$ cat config.mk
export PLATFORM = asap7
export DESIGN_NAME = mem_block_mover
export DESIGN_NICKNAME = d
export VERILOG_FILES = /design/src/rtl/mem_block_mover.sv
export SDC_FILE = /design/constraint.sdc
export NUM_CORES = 1
export LEC_CHECK = 0
export BUFFER_PORTS_ARGS = -buffer_cell BUFx4_ASAP7_75t_R
export CAP_MARGIN = 20
export CORE_MARGIN = 1
export CORE_UTILIZATION = 48
export CORNER = TC
export CTS_BUF_LIST = BUFx4_ASAP7_75t_R BUFx8_ASAP7_75t_R BUFx16f_ASAP7_75t_R
export DETAILED_ROUTE_END_ITERATION = 10
export PLACE_DENSITY = 0.77
export SLEW_MARGIN = 20
export SYNTH_ARGS = -nofsm -noshare
export SYNTH_HDL_FRONTEND = slang
export SYNTH_SLANG_ARGS = --single-unit
$ cat constraint.sdc
# times in ps, capacitances in fF
create_clock -name clk -period 470 [get_ports clk]
set_clock_uncertainty 5 [all_clocks]
set_input_delay 47 -clock clk [delete_from_list [all_inputs] [get_ports clk]]
set_output_delay 47 -clock clk [all_outputs]
set_load 3 [all_outputs]
$ cat src/rtl/mem_block_mover.sv
// Block copy / fill engine driving a single-port data memory.
// Ports: clk, rst_n, start/mode/src_addr/dst_addr/length/fill_value in; busy/done/err out; mem_* memory port.
module mem_block_mover #(
  parameter int AD_WD     = 16,
  parameter int DATA_WD   = 32,
  parameter int LEN_WD    = 8,
  parameter int MEM_DEPTH = 100
) (
  input  logic               clk,
  input  logic               rst_n,
  input  logic               start,
  input  logic               mode,
  input  logic [AD_WD-1:0]   src_addr,
  input  logic [AD_WD-1:0]   dst_addr,
  input  logic [LEN_WD-1:0]  length,
  input  logic [DATA_WD-1:0] fill_value,
  output logic               busy,
  output logic               done,
  output logic               err,
  output logic [AD_WD-1:0]   mem_address,
  output logic               mem_write,
  output logic [DATA_WD-1:0] mem_wdata,
  input  logic [DATA_WD-1:0] mem_rdata
);

  // Range sums are one bit wider than the widest operand so they never wrap.
  localparam int EW = ((AD_WD > LEN_WD) ? AD_WD : LEN_WD) + 1;
  localparam logic [EW-1:0] DEPTH = EW'(MEM_DEPTH);

  typedef enum logic [1:0] {
    IDLE,
    RD,
    WR,
    DONE
  } state_t;

  state_t             state_q, state_d;
  logic [AD_WD-1:0]   src_q, src_d;
  logic [AD_WD-1:0]   dst_q, dst_d;
  logic [LEN_WD-1:0]  cnt_q, cnt_d;
  logic               mode_q, mode_d;
  logic [DATA_WD-1:0] fill_q, fill_d;
  logic [DATA_WD-1:0] buf_q, buf_d;
  logic               err_q, err_d;

  logic [EW-1:0] dst_end;
  logic [EW-1:0] src_end;
  logic          range_err;

  assign dst_end   = EW'(dst_addr) + EW'(length);
  assign src_end   = EW'(src_addr) + EW'(length);
  assign range_err = (dst_end > DEPTH) ||
                     (!mode && (src_end > DEPTH));

  assign err = err_q;

  always_ff @(posedge clk or negedge rst_n) begin
    if (!rst_n) begin
      state_q <= IDLE;
      src_q   <= '0;
      dst_q   <= '0;
      cnt_q   <= '0;
      mode_q  <= 1'b0;
      fill_q  <= '0;
      buf_q   <= '0;
      err_q   <= 1'b0;
    end else begin
      state_q <= state_d;
      src_q   <= src_d;
      dst_q   <= dst_d;
      cnt_q   <= cnt_d;
      mode_q  <= mode_d;
      fill_q  <= fill_d;
      buf_q   <= buf_d;
      err_q   <= err_d;
    end
  end

  always_comb begin
    state_d     = state_q;
    src_d       = src_q;
    dst_d       = dst_q;
    cnt_d       = cnt_q;
    mode_d      = mode_q;
    fill_d      = fill_q;
    buf_d       = buf_q;
    err_d       = 1'b0;
    busy        = 1'b0;
    done        = 1'b0;
    mem_address = '0;
    mem_write   = 1'b0;
    mem_wdata   = '0;
    unique case (state_q)
      IDLE: begin
        if (start) begin
          src_d  = src_addr;
          dst_d  = dst_addr;
          cnt_d  = length;
          mode_d = mode;
          fill_d = fill_value;
          if (range_err) begin
            err_d = 1'b1;
          end else if (length == '0) begin
            state_d = DONE;
          end else begin
            state_d = mode ? WR : RD;
          end
        end
      end
      RD: begin
        busy        = 1'b1;
        mem_address = src_q;
        buf_d       = mem_rdata;
        state_d     = WR;
      end
      WR: begin
        busy        = 1'b1;
        mem_address = dst_q;
        mem_write   = 1'b1;
        mem_wdata   = mode_q ? fill_q : buf_q;
        src_d       = src_q + AD_WD'(1);
        dst_d       = dst_q + AD_WD'(1);
        cnt_d       = cnt_q - LEN_WD'(1);
        if (cnt_q == LEN_WD'(1)) begin
          state_d = DONE;
        end else begin
          state_d = mode_q ? WR : RD;
        end
      end
      DONE: begin
        done    = 1'b1;
        state_d = IDLE;
      end
      default: state_d = IDLE;
    endcase
  end

endmodule
## Word-level counts from Yosys, hierarchy flattened

Cells that the tools add are included.
W data, S select, Z words.

- Reduce and logical (&&, ||, !) cells: 10
- Div/mod/pow operators: 0
- Bitwise operators: 0
- Order comparisons: 2
- Mux-type cells: 22
- Add/subtract/negate cells: 5
- Eq/ne operators: 6
- Shifts and indexed selects: 0
- Multipliers: 0

Operators by type and width:

| kind | count |
|---|---|
| $pmux W16 S2 | 3 |
| $mux W32 | 2 |
| $add A16 B8 Y17 | 2 |
| $gt A17 B7 Y1 const B | 2 |
| $add A16 B1 Y16 const B | 2 |
| $mux W16 | 2 |
| $pmux W8 S2 | 1 |
| $mux W2 | 6 |
| $eq A8 B1 Y1 const B | 1 |
| $logic_not A8 Y1 | 1 |
| $mux W8 | 1 |
| $pmux W2 S4 | 1 |
| $sub A8 B1 Y8 const B | 1 |
| $mux W1 | 6 |
| $reduce_and A2 Y1 | 3 |
| $eq A2 B2 Y1 const B | 2 |
| $ne A2 B2 Y1 const B | 2 |
| $eq A2 B1 Y1 const B | 1 |
| $logic_not A2 Y1 | 1 |
| $reduce_bool A2 Y1 | 1 |
| $reduce_or A2 Y1 | 1 |
| $logic_and A1 B1 Y1 | 1 |
| $logic_not A1 Y1 | 1 |
| $logic_or A1 B1 Y1 | 1 |

- Output and inout bits: 52
- Bits in latches: 0
- Word-level logic and storage cells: 53
- Memories: 0
- Bits in read-only memories: 0
- Bits in registers: 108
- Memory bits (writable): 0
- Input port bits: 108

## Depth between registers and ports, before layout

Gate-level depths: netlist of run 1.

- Depth in word-level cells: 7
- Mapped depth: 10
- Depth with buffers taken out: 8

## Worst setup path before layout of run 1

Ideal clock, no wire load.

- Path type: flip-flop to flip-flop
- From: reg dst_q[0]
- To: reg dst_q[15]
- Period minus slack after synthesis: 385.8 ps
- Setup time: 8.5 ps
- Required time: 456.5 ps
- Buffers on the path: 0
- Cell stages (with the launch flop): 9
- Arrival time: 372.2 ps
- Slack: 84.2 ps
- Cell sequence: DFFASRHQNx1 > OR3x1 > OR3x1 > OR4x1 > OR5x1 > OR2x2 > OR4x1 > AO21x1 > AO21x1

- Word-level cells in the longest chain between the ends: 2

Ends and longest elaborated chain:

| item | RTL line | RTL |
|---|---|---|
| start, declared | 39 | `logic [AD_WD-1:0] dst_q, dst_d;` |
| start signal, assigned | 70 | `dst_q <= dst_d;` |
| $add A16 B1 Y16 | 122 | `dst_d = dst_q + AD_WD'(1);` |
| $pmux W16 S2 | 93 | `unique case (state_q)` |

Every way passes these cells.
A chain may end at the register's enable or synchronous reset.

## Final worst setup path of run 1

- From: reg state_q[0]
- To: out mem_address[6]

- Word-level cells in the longest chain between the ends: 2
- Elaborated cells between the ends (all ways): 3
- Classes of those cells: 2 x eq/ne; 1 x mux

Ends and longest elaborated chain:

| item | RTL line | RTL |
|---|---|---|
| start, declared | 37 | `state_t state_q, state_d;` |
| start signal, assigned | 68 | `state_q <= state_d;` |
| $eq A2 B2 Y1 / $eq A2 B1 Y1 (equally long branches) | 93 |  |
| $pmux W16 S2 (*) | 93 |  |
| end, declared | 20 | `output logic [AD_WD-1:0] mem_address,` |

Mark *: on every way between the ends. The rest lies on a longest branch, timed or not.

==> impl_metrics.toml, run 1 <==
[detailed_routing]
dr.pass1.iters = 4
post_drt_wl_per_cell_um = 2.09
wl_um = 2470
ant_nets = 0
drt_drc_violations_left = 0
avgViaCountPerCell = 7.43
routed-via-count = 8748
drtIter0Drc = 244

[sta]
fin_ws_ps = 32.2
post-route-min-period_ps = 438
fin_tns_setup_ps = 0
rsz0062_at_grt = "no"
max_freq_ghz = 2.28
tightestPinTransition_ps = 187
slew_viol_final = 0
final_hold_viol_count = 0
relSlewSlack = 0.417
setup_viol = 0
fin_crit_sh = 0.932

[layout]
final_cell_mix = "BUFx4, AO21x1, DFFASRHQNx1, TIEHIx1, INVx1"
final_area_um2 = 132
layout_commonest_cell = "BUFx4"
nNetsFinal = 1172
fillerInstances = 1154
drive_gt1_frac = 0.370
areaGrowthSynthToFinish_pct = 25.5
antenna-diode-count = 0

[synthesis]
ys.warnings.count = 1
synth.avg_cell_area_um2 = 0.133
yosysSeqAreaShare = 0.389
yosys.area.top_type = "DFFASRHQNx1"
synth_cells = 789
synth_area_um2 = 105
synth_cell_types = 37
synth_top_area_frac = 0.389
ys_ff_latch = 108
synthTopCellsByArea = "DFFASRHQNx1, AO21x1, OA211x2"

[setup_path]
critical-path-max-stage-delay_ps = 101
critPathCaptureType = "primary output"
crit_family = "flip-flops"
crit_buf_inv = 2
slowest_stage = "DFFASRHQNx1"
start_kind = "flip-flop"
arrival_ps = 386
crit_type = "flip-flop to primary output"
crit_path_max_fanout = 12
worstPathRequired_ps = 418
cp_cell_sequence = "INVx1 -> NAND2x1 -> OAI22x1 -> BUFx4"

[clock_network]
clockRootBuffer = "BUFx4"
ctsHoldBuffers = 35
cts.clk_slew.worst_paths_ps = 32
cts_setup_buffers = 0
clk_path_buf_depth = 2
tritoncts = "built"
cts-resized-gates = 0
clock_latency_ps = 69
numCtsBuffers = 9
htreeDepth = 3
cts.sinks = 108

[floorplan]
die-width_um = 16.8
design.core.area_um2 = 215
row_count = 54
start_util = 0.489
die_h_um = 16.8
die_area_um2 = 282
ios = 160

[global_routing]
grtUsageTotal = 0.105
grt_busiest_layer = "M2"
use_m2 = 0.257
grt_pass1_vias = 7880
grt_pass1_wl_um = 3880
grtUsagem4 = 0.0209
grt_max_degree = 109
grtUsagem3 = 0.207
gr-total-overflow = 0

[place]
io_buffer_count = 159
hpwl_um = 1790
pre_cts_slack_ps = 69.6
place_congestion = 0.562
postPlaceCellArea_um2 = 126

[pwr]
total_power_mw = 0.665
powerDensity_nw_per_um2 = 5040
ir_drop_v = 0.00163
p_leak_nw = 102

[run_status]
outcome = "complete, no violations"

[run]
maxCapViolCount = 0

[hold_path]
holdCritPathClass = "input port to flip-flop"
==> per-stage QoR <==
step | util | hold WS, ps | std cells
2_1_floorplan | - | 20.8 | 896
3_3_place_gp | 0.588 | 59.8 | 1119
3_5_place_dp | 0.588 | 60.8 | 1119
4_1_cts | 0.610 | 0.276 | 1170
5_1_grt | 0.614 | 0.652 | 1177
6_report | 0.614 | 4.13 | 1177
==> cell families after synthesis <==
logic type               Yosys count  synth area share
AO/OA/AOI/OAI                    287             0.300
AND/OR/NAND/NOR                  232             0.201
buffers and inverters            136            0.0719
flip-flops                       108             0.389
XOR/XNOR                          20            0.0305
adder cells (fa/ha/maj)            5           0.00624
other                              1          0.000416
==> state kept, by name (all words and copies together), names as in the netlist <==
name,flops
err,1
cnt_q,8
dst_q,16
mode_q,1
buf_q,32
state_q,2
src_q,16
fill_q,32
==> layer usage <==
metal,vias up,wire [um]
M7,-,0
M6,0,0
M5,0,90
M4,90,287
M3,631,1180
M2,4786,912
M1,3241,-
==> final timing paths <==
path	start	to	slack, ps	cells after the start
max	state_q[0]	mem_address[6]	32	4
min	src_addr[4]	src_q[4]	4	2
max reg2reg	dst_q[0]	dst_q[15]	62	8
min reg2reg	src_q[11]	src_q[11]	60	1
max in group asynchronous	rst_n	fill_q[11]	338	5
min in group asynchronous	rst_n	cnt_q[1]	10	3
==> worst register-to-register path: stages, from the launching register on <==
cell	delay, ps
DFFASRHQNx1	82
OR3x1	45
OR3x1	44
OR4x1	52
OR5x1	61
OR2x2	33
OR4x1	39
AO21x1	22
AO21x1	22
==> power breakdown <==
group / internal (mW) / switching (mW)
registers: 0.261 / 0.0369
logic: 0.120 / 0.104
clock network: 0.0461 / 0.0967
total: 0.427 / 0.238
==> synth_stat cells (all sizes together) <==
| master | number |
|---|---|
| AND3 | 25 |
| AO22 | 17 |
| AND4 | 6 |
| OR3 | 26 |
| AO221 | 12 |
| NAND2 | 49 |
| AO21 | 120 |
| AOI211 | 1 |
| OR5 | 6 |
| AO31 | 3 |
| BUF | 55 |
| MAJ | 5 |
| AOI21 | 5 |
| AO32 | 13 |
| OA33 | 1 |
| AO222 | 1 |
| XOR2 | 16 |
| NOR2 | 46 |
| AND2 | 44 |
| XNOR2 | 4 |
| TIEHI | 1 |
| NAND3 | 1 |
| OR2 | 12 |
| OA21 | 25 |
| OA211 | 53 |
| AO211 | 1 |
| OR4 | 8 |
| NOR3 | 4 |
| DFFASRHQN | 108 |
| AOI221 | 3 |
| OA222 | 2 |
| INV | 81 |
| AOI22 | 2 |
| OAI21 | 16 |
| OAI22 | 12 |
| AND5 | 5 |
==> area by class of cell <==
| class | count | area (um2) | area share |
|---|---|---|---|
| flip-flops and latches | 108 | 40.9 | 0.310 |
| clock inverters | 6 | 1.01 | 0.00762 |
| repair buffers | 212 | 21.0 | 0.159 |
| inverters | 81 | 3.56 | 0.0269 |
| tie cells | 108 | 4.72 | 0.0358 |
| multi-input cells | 544 | 56.7 | 0.429 |
| well taps | 108 | 3.15 | 0.0239 |
| clock buffers | 10 | 1.02 | 0.00773 |
Note: power is estimated with default switching activity, not from simulation.
==> run 2, diff against run 1 <==
--- a/config.mk
+++ b/config.mk
@@ -8,11 +8,11 @@
 export BUFFER_PORTS_ARGS = -buffer_cell BUFx4_ASAP7_75t_R
 export CAP_MARGIN = 20
 export CORE_MARGIN = 1
-export CORE_UTILIZATION = 48
+export CORE_UTILIZATION = 40
 export CORNER = TC
 export CTS_BUF_LIST = BUFx4_ASAP7_75t_R BUFx8_ASAP7_75t_R BUFx16f_ASAP7_75t_R
 export DETAILED_ROUTE_END_ITERATION = 10
-export PLACE_DENSITY = 0.77
+export PLACE_DENSITY = 0.67
 export SLEW_MARGIN = 20
 export SYNTH_ARGS = -nofsm -noshare
 export SYNTH_HDL_FRONTEND = slang
==> impl_metrics.toml, run 2 (synthesis results as in run 1) <==
[pwr]
p_leak_nw = 101
p_switching_mw = 0.242
internal_power_mw = 0.431
powerDensity_nw_per_um2 = 5110
ir_drop_v = 0.00207
sequentialPowerShare = 0.442
sw_frac_of_total = 0.360
combPwrFrac = 0.332
clkPwrFrac = 0.226

[layout]
antenna-diode-count = 0
areaGrowthSynthToFinish_pct = 25.2
final_cells = 1185
drive_gt1_frac = 0.369
nNetsFinal = 1170
reg_top3 = "buf_q: 32 flops, fill_q: 32 flops"
final_area_um2 = 132
layout_commonest_cell = "BUFx4"
final_cell_mix = "BUFx4, AO21x1, DFFASRHQNx1, TIEHIx1, INVx1"

[sta]
setup_viol = 0
timing.hold.ws_ps = -1.56
fin_crit_sh = 0.940
final_hold_viol_count = 1
relSlewSlack = 0.368
post-route-min-period_ps = 442
rsz0062_at_grt = "no"
slew_viol_final = 0
fin_tns_setup_ps = 0
max_freq_ghz = 2.26
tightestPinTransition_ps = 202

[place]
hpwl_um = 1880
place_congestion = 0.556
postPlaceCellArea_um2 = 127
io_buffer_count = 159
dp_cells = 1131

[detailed_routing]
avgViaCountPerCell = 7.22
post_drt_wl_per_cell_um = 2.17
routed-via-count = 8552
drt_drc_violations_left = 0
dr.pass1.iters = 4
drtIter0Drc = 307
wl_um = 2570
ant_nets = 0

[global_routing]
grt_pass1_wl_um = 3970
grt_pass1_vias = 7710
grt_max_degree = 66
gr-total-overflow = 0
grtUsageTotal = 0.0930

[setup_path]
crit_type = "flip-flop to primary output"
arrival_ps = 390
timing.rr.end = "dst_q[15]"
start_kind = "flip-flop"
worstReg2RegStart = "dst_q[0]"
worstPathRequired_ps = 418
crit_path_max_fanout = 12
critPathCaptureType = "primary output"
reg2regPathDepth = 8
reg2reg_slack_ps = 59

[clock_network]
clk_path_buf_depth = 2
tritoncts = "built"
cts_setup_buffers = 0
htreeDepth = 3
cts.sinks = 108
cts.clk_slew.worst_paths_ps = 34
clock_latency_ps = 69
clockRootBuffer = "BUFx4"
numCtsBuffers = 9
cts-resized-gates = 0

[floorplan]
design.core.area_um2 = 257
die_area_um2 = 332
die-width_um = 18.2
die_h_um = 18.2
start_util = 0.409
ios = 160
row_count = 59

[hold_path]
holdCritPathClass = "input port to asynchronous set/reset pin"

[run_status]
violations = "negative hold slack"
outcome = "complete, but fails checks"

[run]
maxCapViolCount = 0
[run 2: changes by cell type in the layout (fill, tap and decap cells not counted), sizes merged]
cell / change
INV: +1
CKINVDC: -1
BUF: -2
[run 2: power groups by stage]
stage,clock [mW],sequential (mW),combinational (mW)
2_1_floorplan,0,0.300,0.167
3_3_place_gp,0,0.304,0.216
3_5_place_dp,0,0.305,0.217
4_1_cts,0.154,0.298,0.223
5_1_grt,0.163,0.300,0.235
6_report,0.152,0.298,0.223
[run 2: layer usage]
metal,GRT usage,routed length (um)
M2,0.227,977
M6,0,0
M3,0.186,1250
M4,0.0209,269
M7,0,0
M5,0.0211,74
[run 2: layout make-up]
type | instances | area (um2)
clock buffers | 10 | 1.09
clock inverters | 6 | 0.846
fillers | 1388 | 126
inverters | 81 | 3.56
multi-input cells | 544 | 56.7
flip-flops and latches | 108 | 40.9
well taps | 118 | 3.44
tie cells | 108 | 4.72
repair buffers | 210 | 20.4
[run 2: worst max path at each step]
stage                from        endpoint  depth (start not counted)
6_report       state_q[0]  mem_address[3]                          4
5_1_grt        state_q[0]  mem_address[4]                          4
4_1_cts        state_q[0]  mem_address[2]                          4
3_5_place_dp     dst_q[0]       dst_q[15]                          8
3_3_place_gp    length[2]      state_q[1]                          9
2_1_floorplan    dst_q[0]       dst_q[15]                          8
[run 2: stage by stage]
| step | hold WS, ps | total power, mW | setup slack (ps) | utilization |
|---|---|---|---|---|
| floorplan | 20.8 | 0.467 | 84.2 | - |
| global placement | 60.1 | 0.520 | 69.6 | 0.494 |
| detailed placement | 62.3 | 0.522 | 66.9 | 0.494 |
| CTS | 0.923 | 0.675 | 28.8 | 0.512 |
| global route | 1.25 | 0.698 | 13.9 | 0.512 |
| finish | -1.56 | 0.673 | 28.3 | 0.512 |
[run 2: worst max-delay path: stages, from the launching register on]
cell         delay, ps
DFFASRHQNx1        102
INVx1               59
NAND2x1             85
OAI22x1             31
BUFx4               38
[run 2: what timing repair did]
item / in CTS / in global routing
setup endpoints to repair: 0 / 0
hold buffers: 37 / 1
endpoints found under the hold margin: 42 / 1
